<file path="src/rtl/audio_dma_sequencer.sv">
// audio_dma_sequencer: Wishbone bus master that fetches left/right sample words
// from a memory buffer, packs them into 48-bit stereo frames and pushes them
// into the audio FIFO, throttled by fifo_full. One-shot by default; define
// AUDIO_DMA_LOOP_EN to build the ring-buffer (cfg_loop) restart logic.
module audio_dma_sequencer #(
  parameter int unsigned LEN_BITS      = 16,
  parameter int unsigned FIFO_LEN_BITS = 4
) (
  input  logic                clk,
  input  logic                rst,
  input  logic                cfg_enable,
  input  logic [31:0]         cfg_base,
  input  logic [LEN_BITS-1:0] cfg_len,
  input  logic                cfg_loop,
  output logic                busy,
  output logic                done,
  output logic                err,
  output logic [31:0]         m_adr_o,
  output logic                m_cyc_o,
  output logic                m_stb_o,
  output logic                m_we_o,
  output logic [3:0]          m_sel_o,
  input  logic [31:0]         m_dat_i,
  input  logic                m_ack_i,
  input  logic                m_err_i,
  output logic [47:0]         audio_data,
  output logic                audio_valid,
  input  logic                fifo_full
);

  localparam int unsigned ADR_W = 32;
  localparam int unsigned SMP_W = 24;
  localparam int unsigned FRM_W = 2 * SMP_W;

  typedef enum logic [2:0] {
    S_IDLE,
    S_RD_L,
    S_RD_R,
    S_PUSH,
    S_DONE,
    S_ERR
  } state_e;

  state_e              state_q, state_d;
  logic [ADR_W-1:0]    base_q, base_d;
  logic [LEN_BITS-1:0] len_q, len_d;
  logic [LEN_BITS-1:0] idx_q, idx_d;
  logic [SMP_W-1:0]    left_q, left_d;
  logic [SMP_W-1:0]    right_q, right_d;
`ifdef AUDIO_DMA_LOOP_EN
  logic                loop_q, loop_d;
`endif

  logic                busy_q, busy_d;
  logic                done_q, done_d;
  logic                err_q, err_d;
  logic                cyc_q, cyc_d;
  logic [ADR_W-1:0]    adr_q, adr_d;
  logic [FRM_W-1:0]    data_q, data_d;
  logic                valid_q, valid_d;

  logic                last_c;
  logic                push_c;
  logic [ADR_W-1:0]    off_c;
  logic                unused_ok;

  assign last_c = (idx_q == len_q - LEN_BITS'(1));
  assign push_c = (state_q == S_PUSH) && cfg_enable && !fifo_full;

`ifdef AUDIO_DMA_LOOP_EN
  assign unused_ok = ^{m_dat_i[31:24], cfg_base[2:0], 32'(FIFO_LEN_BITS)};
`else
  assign unused_ok = ^{m_dat_i[31:24], cfg_base[2:0], cfg_loop, 32'(FIFO_LEN_BITS)};
`endif

  // State register
  always_ff @(posedge clk or negedge rst) begin
    if (!rst) begin
      state_q <= S_IDLE;
    end else begin
      state_q <= state_d;
    end
  end

  // Next-state and working-register update
  always_comb begin
    state_d = state_q;
    base_d  = base_q;
    len_d   = len_q;
    idx_d   = idx_q;
    left_d  = left_q;
    right_d = right_q;
`ifdef AUDIO_DMA_LOOP_EN
    loop_d  = loop_q;
`endif
    unique case (state_q)
      S_IDLE: begin
        if (cfg_enable) begin
          base_d  = {cfg_base[ADR_W-1:3], 3'b000};
          len_d   = cfg_len;
          idx_d   = '0;
`ifdef AUDIO_DMA_LOOP_EN
          loop_d  = cfg_loop;
`endif
          state_d = (cfg_len == '0) ? S_DONE : S_RD_L;
        end
      end
      S_RD_L: begin
        if (m_err_i) begin
          state_d = S_ERR;
        end else if (m_ack_i) begin
          left_d  = m_dat_i[SMP_W-1:0];
          state_d = cfg_enable ? S_RD_R : S_IDLE;
        end
      end
      S_RD_R: begin
        if (m_err_i) begin
          state_d = S_ERR;
        end else if (m_ack_i) begin
          right_d = m_dat_i[SMP_W-1:0];
          state_d = cfg_enable ? S_PUSH : S_IDLE;
        end
      end
      S_PUSH: begin
        if (!cfg_enable) begin
          state_d = S_IDLE;
        end else if (push_c) begin
          if (last_c) begin
            idx_d   = '0;
`ifdef AUDIO_DMA_LOOP_EN
            state_d = loop_q ? S_RD_L : S_DONE;
`else
            state_d = S_DONE;
`endif
          end else begin
            idx_d   = idx_q + LEN_BITS'(1);
            state_d = S_RD_L;
          end
        end
      end
      S_DONE, S_ERR: begin
        if (!cfg_enable) begin
          state_d = S_IDLE;
        end
      end
      default: state_d = S_IDLE;
    endcase
  end

  // Output values for the coming cycle, aligned with the next state
  always_comb begin
    off_c   = ADR_W'(idx_d) << 3;
    busy_d  = state_d inside {S_RD_L, S_RD_R, S_PUSH};
    cyc_d   = state_d inside {S_RD_L, S_RD_R};
    err_d   = (state_d == S_ERR);
    valid_d = push_c;
    done_d  = (push_c && last_c) ||
              ((state_q == S_IDLE) && cfg_enable && (cfg_len == '0));
    data_d  = data_q;
    adr_d   = '0;
    if (push_c) begin
      data_d = {left_q, right_q};
    end
    if (state_d == S_RD_L) begin
      adr_d = base_d + off_c;
    end else if (state_d == S_RD_R) begin
      adr_d = base_d + off_c + ADR_W'(4);
    end
  end

  // Working and output registers
  always_ff @(posedge clk or negedge rst) begin
    if (!rst) begin
      base_q  <= '0;
      len_q   <= '0;
      idx_q   <= '0;
      left_q  <= '0;
      right_q <= '0;
`ifdef AUDIO_DMA_LOOP_EN
      loop_q  <= 1'b0;
`endif
      busy_q  <= 1'b0;
      done_q  <= 1'b0;
      err_q   <= 1'b0;
      cyc_q   <= 1'b0;
      adr_q   <= '0;
      data_q  <= '0;
      valid_q <= 1'b0;
    end else begin
      base_q  <= base_d;
      len_q   <= len_d;
      idx_q   <= idx_d;
      left_q  <= left_d;
      right_q <= right_d;
`ifdef AUDIO_DMA_LOOP_EN
      loop_q  <= loop_d;
`endif
      busy_q  <= busy_d;
      done_q  <= done_d;
      err_q   <= err_d;
      cyc_q   <= cyc_d;
      adr_q   <= adr_d;
      data_q  <= data_d;
      valid_q <= valid_d;
    end
  end

  assign busy        = busy_q;
  assign done        = done_q;
  assign err         = err_q;
  assign m_adr_o     = adr_q;
  assign m_cyc_o     = cyc_q;
  assign m_stb_o     = cyc_q;
  assign m_we_o      = 1'b0;
  assign m_sel_o     = 4'hF;
  assign audio_data  = data_q;
  assign audio_valid = valid_q;

endmodule

</file>
<file path="config.mk">
export PLATFORM = ihp-sg13g2
export DESIGN_NAME = audio_dma_sequencer
export DESIGN_NICKNAME = d
export VERILOG_FILES = /design/src/rtl/audio_dma_sequencer.sv
export SDC_FILE = /design/constraint.sdc
export NUM_CORES = 1
export LEC_CHECK = 0
export BUFFER_PORTS_ARGS = -buffer_cell sg13g2_buf_2
export CAP_MARGIN = 20
export CORE_MARGIN = 18
export CORE_UTILIZATION = 58
export DETAILED_ROUTE_END_ITERATION = 16
export GPL_TIMING_DRIVEN = 0
export PLACE_DENSITY = 0.9
export SYNTH_ARGS = -nofsm -noshare
export SYNTH_HDL_FRONTEND = slang
export SYNTH_SLANG_ARGS = --single-unit
</file>
<file path="constraint.sdc">
create_clock -name clk -period 4.3 [get_ports clk]
set_input_delay 0.43 -clock clk [delete_from_list [all_inputs] [get_ports clk]]
set_output_delay 0.43 -clock clk [all_outputs]
set_load 0.01 [all_outputs]
</file>
==> flow_metrics.py, run 1 <==
metrics = {
    "critical_path": {
        "critPathLaunchType": "register",
        "arrival_ns": 4.29,
        "crit_path_max_fanout": 8,
        "reg2reg_depth": 27,
        "crit_required_ns": 4.52,
        "end_kind": "register",
        "worstSetupPathType": "register to register",
    },
    "cts": {
        "path_clk_slew_ns": 0.03,
        "cts_hold_buf": 0,
        "cts_inserted_buffers": 49,
        "htree_levels": 5,
        "root_buffer": "buf_8",
        "cts_tree": "built",
        "cts_buffer_depth": 3,
        "clkSinkCount": 200,
        "clk_latency_ns": 0.38,
    },
    "pwr": {
        "peakVddDrop_mv": 5.72,
        "p_switching_uw": 1830,
        "clkPwrFrac": 0.232,
        "p_leak_uw": 0.814,
        "p_comb_frac": 0.265,
        "internal_power_uw": 5420,
        "finalPower_uw": 7260,
        "pwr-share-seq": 0.503,
        "p_sw_frac": 0.252,
        "power-per-cell-area_nw_per_um2": 311,
    },
    "sta": {
        "max-slew-margin-rel": 0.853,
        "finalSetupTns_ns": 0,
        "period_share": 0.947,
        "drv_fanout": 1,
        "setup_viol": 0,
        "slew_viol_final": 0,
        "holdWs_ns": 0.231,
        "finalClockSkew_ns": 0.0117,
        "fin_crit_ns": 4.07,
        "finalHoldViolCount": 0,
        "maxClockFrequency_mhz": 246,
        "worst_slew_pin_slew_ns": 0.370,
    },
    "yosys": {
        "synth-seq-area-share": 0.498,
        "netlist_instances": 1102,
        "ys_warn_count": 1,
        "syn_area_um2": 19700,
        "syn_area_per_cell_um2": 17.8,
        "ys_ff_latch": 200,
        "synth_ff_type": "dfrbpq_1",
        "yosys.cell_types.count": 35,
    },
    "placed_design": {
        "gp_congestion": 0.513,
        "dp_hpwl_um": 32700,
        "placed_area_um2": 21700,
        "numPortBuffers": 159,
    },
    "routing": {
        "drc": 0,
        "wl_per_cell_um": 30.7,
        "via_per_inst": 6.73,
        "vias": 9477,
        "first_pass_iters": 5,
        "routed_wl_um": 43200,
        "drtIter0Drc": 757,
        "ant_nets": 0,
    },
    "final_layout": {
        "layout_common_cells": "dfrbpq_1 (200), buf_2 (185), buf_1 (149)",
        "fillerInstances": 1399,
        "regArea_um2": 9800,
        "area_growth_pct": 18.6,
        "fin_area_um2": 23300,
        "final_common_cell": "dfrbpq_1",
        "drive_gt1_frac": 0.183,
        "layout.nets": 1489,
        "multiInputGateArea_um2": 8730,
        "diodes": 0,
    },
    "floorplanning": {
        "chipHeight_um": 220,
        "ios": 178,
        "tap_cells": 0,
        "dieArea_um2": 48500,
        "rows": 48,
        "core-area_um2": 33400,
        "die_w_um": 220,
        "initial_utilization": 0.590,
    },
    "global_route": {
        "grt_pass1_vias": 9414,
        "grt_pass1_wl_um": 66800,
        "grt_max_degree": 17,
        "antenna_found_initial": 0,
        "grt_usage": 0.118,
        "grt.overflow.total": 0,
    },
    "hold_path": {
        "hold_class": "primary input to register",
        "min_path_cells": 3,
    },
    "outcome": {
        "violations": "max-fanout violations",
        "status": "complete, but fails checks",
    },
    "flow_run": {
        "maxCapViolations": 0,
    },
}
[per-stage QoR]
stage           util  worst slack, ns  instances
6_report       0.700            0.229       1408
2_1_floorplan      -            0.960       1105
5_1_grt        0.700         -0.00254       1408
3_3_place_gp   0.634            0.399       1264
4_1_cts        0.697         0.000882       1401
3_5_place_dp   0.650           -0.371       1341
[power by group through the flow]
| stage | Clock (µW) | Sequential, µW | Combinational, µW |
|---|---|---|---|
| after floorplan | 0 | 3640 | 1260 |
| after global placement | 0 | 3650 | 1760 |
| after detailed placement | 0 | 3670 | 1860 |
| after CTS | 1690 | 3650 | 1900 |
| after global routing | 1780 | 3690 | 2100 |
| final | 1690 | 3650 | 1920 |
[cell usage after synthesis (7+ instances only)]
cell	count	area share
dfrbpq_1	200	0.50
mux2_1	130	0.12
nand2_1	95	0.035
o21ai_1	82	0.038
buf_1	69	0.025
a21oi_1	48	0.022
inv_1	45	0.012
nor2_1	39	0.014
xnor2_1	38	0.028
nand3_1	36	0.017
and2_1	31	0.014
nor3_1	31	0.014
a221oi_1	29	0.021
nand2b_1	25	0.012
xor2_1	25	0.018
a22oi_1	22	0.012
buf_2	19	0.0088
and3_1	17	0.011
a21o_1	15	0.0097
nand3b_1	14	0.0090
or2_1	13	0.0060
and4_1	12	0.0089
nand4_1	12	0.0066
nor2b_1	10	0.0046
nor4_1	10	0.0055
buf_4	7	0.0052
[cells by family (layout without fill, tap and decap cells)]
group                     Yosys count  after routing  synth area share
and+or+nand+nor                   366            366             0.174
AOI/OAI and AO/OA                 196            196             0.103
other                               2              5          0.000738
xor gates and xnor gates           63             63            0.0465
DFF                               200            200             0.498
muxes                             130            130             0.120
buffers and inverters             145            448            0.0578
[path summary, 6_finish.rpt]
kind | start | endpoint | slack, ns
worst min-delay path | cfg_len[9] | len_q[9] | 0.23
worst min register to register | base_q[0] | base_q[0] | 0.27
min in group asynchronous | rst | idx_q[7] | 0.59
max in group asynchronous | rst | audio_data[31] | 2.82
worst max register to register | len_q[5] | m_adr_o[29] | 0.23
worst max-delay path | len_q[5] | m_adr_o[29] | 0.23
[worst max-delay path: stages (launching register included)]
cell      delay, ns
dfrbpq_1       0.18
buf_8          0.08
buf_1          0.15
nor4_2         0.22
and4_1         0.20
buf_2          0.09
mux2_1         0.16
o21ai_1        0.09
buf_1          0.12
nand4_1        0.10
buf_1          0.14
buf_2          0.12
buf_1          0.17
a21o_1         0.16
nor2_1         0.12
nor2_1         0.07
a221oi_1       0.13
buf_1          0.16
xnor2_1        0.19
nand3_1        0.18
nor2_1         0.21
nand4_1        0.15
buf_2          0.15
nor2b_2        0.09
buf_8          0.10
buf_2          0.12
o21ai_1        0.08
a221oi_1       0.18
[state kept, by name, indices dropped and copies added (netlist names)]
name / count
left_q: 24
done: 1
len_q: 16
busy: 1
m_cyc_o: 1
m_adr_o: 32
err: 1
base_q: 32
audio_valid: 1
right_q: 24
state_q: 3
audio_data: 48
idx_q: 16
[timing repair]
action	in CTS	in global routing
pin swaps	2	6
setup buffers	3	7
endpoints found under the hold margin	0	0
resized for setup	0	7
endpoints found under the setup margin	7	12
[area by class of cell]
cell class / count / area share
Clock inverter: 8 / 0.00187
Inverter: 45 / 0.0105
Multi-Input combinational cell: 755 / 0.374
Sequential cell: 200 / 0.420
Clock buffer: 49 / 0.0645
Timing Repair Buffer: 246 / 0.0894
Buffer: 100 / 0.0383
Tie cell: 5 / 0.00155
[layer usage]
layer   vias up  wire length, µm  track usage
Metal5        -               97            0
Metal4       13             3120       0.0119
Metal3      499            18000        0.176
Metal2     4357            22000        0.298
Metal1     4608                -            -
Power figures use the tool's default switching activity.
==> inputs of run 2 (changes only) <==
CTS_BUF_LIST = sg13g2_buf_16   (was not set)
PLACE_DENSITY = not set   (was 0.9)
PLACE_DENSITY_LB_ADDON = 0.15   (was not set)
==> run 2 against run 1 <==
  * The flow still finishes with violations (max-fanout violations)
  * Via count shrank 2.4%
  * Cell area is 3.2% higher
  * Sequential power is essentially flat
  * First-iteration DRC count fell by 29%
  * Total power increased by 8.9%
  * Wire length decreased by 0.90%
  * Critical path depth down 1
  * Non-clock buffer count rose by 4
==> flow_metrics.py, run 2 (synthesis gave the netlist of run 1 again) <==
metrics = {
    "final_layout": {
        "multiInputGateArea_um2": 8730,
        "regArea_um2": 9800,
        "fillerInstances": 1418,
        "largest_reg_flops": 48,
        "layout_common_cells": "dfrbpq_1 (200), buf_2 (185), buf_1 (152)",
        "area_growth_pct": 22.5,
        "final_common_cell": "dfrbpq_1",
        "diodes": 0,
        "finalNonFillerCells": 1412,
        "utilization": 0.722,
        "drive_gt1_frac": 0.184,
        "layout.nets": 1493,
    },
    "sta": {
        "max-slew-margin-rel": 0.842,
        "setup_viol": 0,
        "finalClockSkew_ns": 0.00671,
        "worst_slack_ns": 0.254,
        "finalHoldViolCount": 0,
        "worst_slew_pin_slew_ns": 0.397,
        "drv_fanout": 1,
        "period_share": 0.941,
        "rsz0062_at_grt": "no",
        "maxClockFrequency_mhz": 247,
        "fin_crit_ns": 4.05,
        "slew_viol_final": 0,
    },
    "pwr": {
        "internal_power_uw": 5980,
        "p_sw_frac": 0.243,
        "p_comb_frac": 0.243,
        "peakVddDrop_mv": 6.30,
        "clkPwrFrac": 0.296,
        "p_leak_uw": 0.778,
        "p_switching_uw": 1920,
        "power-per-cell-area_nw_per_um2": 328,
        "pwr-share-seq": 0.461,
    },
    "floorplanning": {
        "core-area_um2": 33400,
        "dieArea_um2": 48500,
        "chipHeight_um": 220,
        "initial_utilization": 0.590,
        "die_w_um": 220,
        "rows": 48,
        "ios": 178,
        "tap_cells": 0,
    },
    "critical_path": {
        "crit_required_ns": 4.42,
        "reg2reg_to": "m_adr_o[29]",
        "crit_family": "simple AND/OR/NAND/NOR gates",
        "reg2reg_from": "len_q[5]",
        "regToRegSetupSlack_ns": 0.25,
        "critPathLaunchType": "register",
        "end_kind": "register",
        "path_buf_inv": 10,
        "crit_slowest_cell": "a221oi_1",
        "worstSetupPathType": "register to register",
        "arrival_ns": 4.17,
        "crit_path_max_fanout": 8,
        "critPathMaxStageDelay_ns": 0.25,
        "reg2reg_depth": 26,
    },
    "routing": {
        "vias": 9247,
        "dr_wl_metal4_um": 1740,
        "drc": 0,
        "top_layer_used": "Metal5",
        "first_pass_iters": 5,
        "via_per_inst": 6.55,
        "ant_nets": 0,
        "wl_per_cell_um": 30.4,
        "metal2Wirelength_um": 21800,
        "metal3_length_um": 19300,
        "routed_wl_um": 42900,
        "drtIter0Drc": 535,
    },
    "hold_path": {
        "holdPathEnd": "base_q[1]",
        "min-delay-start": "base_q[1]",
        "min_path_cells": 1,
        "hold_class": "register to register",
    },
    "global_route": {
        "grt.overflow.total": 0,
        "antenna_found_initial": 0,
        "grt_usage": 0.116,
        "grt_pass1_vias": 9367,
        "grt_max_degree": 17,
        "grt_pass1_wl_um": 65400,
    },
    "cts": {
        "cts_tree": "built",
        "htree_levels": 5,
        "cts_buffer_depth": 3,
        "clk_latency_ns": 0.29,
        "cts_hold_buf": 0,
        "cts_inserted_buffers": 49,
        "root_buffer": "buf_16",
        "path_clk_slew_ns": 0.02,
        "clkSinkCount": 200,
    },
    "placed_design": {
        "gp_congestion": 0.488,
        "numPortBuffers": 159,
        "placedCellCount": 1342,
        "dp_hpwl_um": 31800,
        "dp_slack_ns": -0.462,
    },
    "outcome": {
        "status": "complete, but fails checks",
        "violations": "max-fanout violations",
    },
    "flow_run": {
        "maxCapViolations": 0,
    },
}
run 2: cell types whose count changed in the layout (fill, tap and decap cells not counted):
cell | previous run | this run
buf_8 | 38 | 5
buf_4 | 7 | 8
buf_16 | 16 | 49
nor2_2 | 2 | 3
nor2_1 | 39 | 38
buf_1 | 149 | 152
run 2: per-stage QoR:
| step | instance area [µm²] | total power (µW) | TNS [ns] | hold slack [ns] |
|---|---|---|---|---|
| floorplan | 19700 | 4900 | 0 | 0.253 |
| global placement | 21100 | 5430 | 0 | 0.263 |
| detailed placement | 21700 | 5510 | -3.15 | 0.267 |
| CTS | 24000 | 7880 | 0 | 0.274 |
| global route | 24100 | 8210 | 0 | 0.279 |
| finish | 24100 | 7900 | 0 | 0.271 |
run 2: how the worst max path moves through the flow:
stage | startpoint | end | slack, ns | cells past startpoint
after floorplan | cfg_enable | m_adr_o[29] | 0.96 | 23
after global placement | fifo_full | m_adr_o[29] | 0.34 | 21
after detailed placement | cfg_enable | m_adr_o[29] | -0.46 | 27
after CTS | len_q[5] | m_adr_o[29] | 0.04 | 26
after global routing | len_q[5] | m_adr_o[29] | 0.02 | 26
final | len_q[5] | m_adr_o[29] | 0.25 | 26
run 2: timing repair:
item / 4_1_cts / 5_1_grt
gates resized for setup: 1 / 9
setup endpoints to repair: 7 / 11
pin swaps: 3 / 9
setup buffers: 4 / 9
run 2: power by group through the flow:
stage | sequential (µW) | clock [µW] | combinational, µW
global placement | 3650 | 0 | 1780
finish | 3640 | 2340 | 1920
floorplan | 3640 | 0 | 1260
detailed placement | 3650 | 0 | 1850
global route | 3690 | 2430 | 2100
CTS | 3650 | 2340 | 1890
run 2: routing by layer:
| metal | up-vias | GRT usage |
|---|---|---|
| Metal1 | 4605 | - |
| Metal2 | 4338 | 0.287 |
| Metal3 | 298 | 0.185 |
| Metal4 | 6 | 0.00291 |
| Metal5 | - | 0 |
run 2: area by class of cell:
class / count / area share
Multi-Input combinational cell: 755 / 0.363
Inverter: 45 / 0.0102
Clock buffer: 49 / 0.0922
Tie cell: 5 / 0.00151
Clock inverter: 8 / 0.00181
Buffer: 100 / 0.0370
Sequential cell: 200 / 0.407
Timing Repair Buffer: 250 / 0.0881
==> inputs of run 3 (changes only) <==
CORE_UTILIZATION = 59   (was 58)
CTS_BUF_LIST = not set   (was sg13g2_buf_16)
PLACE_DENSITY_LB_ADDON = 0.05   (was 0.15)
clock period = 4.9 ns   (was 4.3 ns; I/O delays follow)
==> run 3 against run 2 <==
  * The run still ends with max-fanout violations unresolved
  * Combinational power decreased by 14%
  * Via count decreased by 2.3%
  * First-iteration DRC count decreased by 31%
  * Critical path type unchanged
  * Highest routed layer unchanged
==> flow_metrics.py, run 3 (synthesis gave the netlist of run 1 again) <==
metrics = {
    "outcome": {
        "status": "complete, but fails checks",
        "violations": "max-fanout violations",
    },
    "final_layout": {
        "fillerInstances": 1540,
        "layout.nets": 1482,
        "regArea_um2": 9800,
        "drive_gt1_frac": 0.178,
        "finalNonFillerCells": 1401,
        "largest_reg_flops": 48,
        "final_common_cell": "dfrbpq_1",
        "diodes": 0,
        "multiInputGateArea_um2": 8720,
        "area_growth_pct": 18.3,
        "fin_area_um2": 23300,
        "layout_common_cells": "dfrbpq_1 (200), buf_2 (179), buf_1 (148)",
    },
    "critical_path": {
        "crit_slowest_cell": "xor2_1",
        "worstSetupPathType": "register to register",
        "reg2reg_depth": 27,
        "crit_family": "buffers and inverters",
        "critPathLaunchType": "register",
        "crit_required_ns": 5.13,
        "end_kind": "register",
        "startpoint": "len_q[5]",
        "reg2reg_from": "len_q[5]",
        "critPathMaxStageDelay_ns": 0.28,
        "arrival_ns": 4.69,
        "crit_path_max_fanout": 8,
        "regToRegSetupSlack_ns": 0.43,
        "worstSetupPathDepth": 27,
        "path_common_cell": "buf_1",
        "path_buf_inv": 11,
        "reg2reg_to": "m_adr_o[23]",
        "setup.worst_path.end": "m_adr_o[23]",
    },
    "hold_path": {
        "hold_class": "register to register",
        "min-delay-start": "base_q[0]",
    },
    "global_route": {
        "grt_pass1_vias": 9135,
        "grt_max_degree": 17,
        "grt.overflow.total": 0,
        "antenna_found_initial": 0,
        "grt_pass1_wl_um": 63500,
        "grt_usage": 0.114,
    },
    "cts": {
        "cts_buffer_depth": 3,
        "clkSinkCount": 200,
        "htree_levels": 5,
        "cts_hold_buf": 0,
        "cts_inserted_buffers": 49,
        "cts_tree": "built",
        "root_buffer": "buf_8",
        "path_clk_slew_ns": 0.03,
        "clk_latency_ns": 0.37,
    },
    "routing": {
        "drtIter0Drc": 371,
        "vias": 9033,
        "drc": 0,
        "first_pass_iters": 5,
        "routed_wl_um": 41400,
        "wl_per_cell_um": 29.5,
        "via_per_inst": 6.45,
        "ant_nets": 0,
    },
    "sta": {
        "max-slew-margin-rel": 0.839,
        "finalSetupTns_ns": 0,
        "rsz0062_at_grt": "no",
        "drv_fanout": 1,
        "fin_crit_ns": 4.47,
        "period_share": 0.911,
        "worst_slew_pin_slew_ns": 0.405,
        "maxClockFrequency_mhz": 224,
        "slew_viol_final": 0,
        "finalClockSkew_ns": 0.00976,
        "finalHoldViolCount": 0,
        "setup_viol": 0,
        "worst_slack_ns": 0.435,
    },
    "floorplanning": {
        "ios": 178,
        "chipHeight_um": 219,
        "rows": 48,
        "die_w_um": 219,
        "tap_cells": 0,
        "core-area_um2": 33000,
        "dieArea_um2": 47800,
        "initial_utilization": 0.596,
    },
    "pwr": {
        "finalPower_uw": 6310,
        "peakVddDrop_mv": 5.62,
        "power-per-cell-area_nw_per_um2": 271,
        "p_leak_uw": 0.766,
    },
    "placed_design": {
        "numPortBuffers": 159,
        "gp_congestion": 0.499,
        "dp_hpwl_um": 32000,
        "placed_area_um2": 21700,
        "dp_slack_ns": 0.0882,
        "placedCellCount": 1341,
    },
    "flow_run": {
        "maxCapViolations": 0,
    },
}
-- run 3: layout make-up --
class | count | share of cell area
plain buffers | 100 | 0.0384
multi-input cells | 755 | 0.375
flip-flops and latches | 200 | 0.421
repair buffers | 239 | 0.0870
inverters | 45 | 0.0105
clock buffers | 49 | 0.0647
tie cells | 5 | 0.00156
clock inverters | 8 | 0.00187
-- run 3: per-layer routing --
| layer | GRT usage | routed length (µm) |
|---|---|---|
| Metal3 | 0.179 | 18500 |
| Metal2 | 0.285 | 21200 |
| Metal5 | 0 | 54 |
| Metal4 | 0.00314 | 1700 |
-- run 3: per-stage QoR --
stage | hold WS, ns | util
after floorplan | 0.253 | -
after global placement | 0.263 | 0.640
after detailed placement | 0.265 | 0.657
after CTS | 0.273 | 0.704
after global routing | 0.265 | 0.705
final | 0.269 | 0.705
-- run 3: repair_timing --
action,CTS,global route
setup endpoints to repair,0,7
setup buffers,0,3
gates resized for setup,0,0
-- run 3: worst min-delay path by stage --
stage	endpoint	slack [ns]	depth (start not counted)
final	base_q[0]	0.27	1
after global routing	len_q[9]	0.27	3
after CTS	base_q[0]	0.27	1
after detailed placement	base_q[0]	0.27	1
after global placement	base_q[0]	0.26	1
after floorplan	base_q[0]	0.25	1
-- run 3: report_power, final --
group / switching, µW / total (µW) / internal [µW]
Sequential: 175 / 3190 / 3010
Combinational: 884 / 1650 / 768
Clock: 500 / 1470 / 974
Total: 1560 / 6310 / 4750
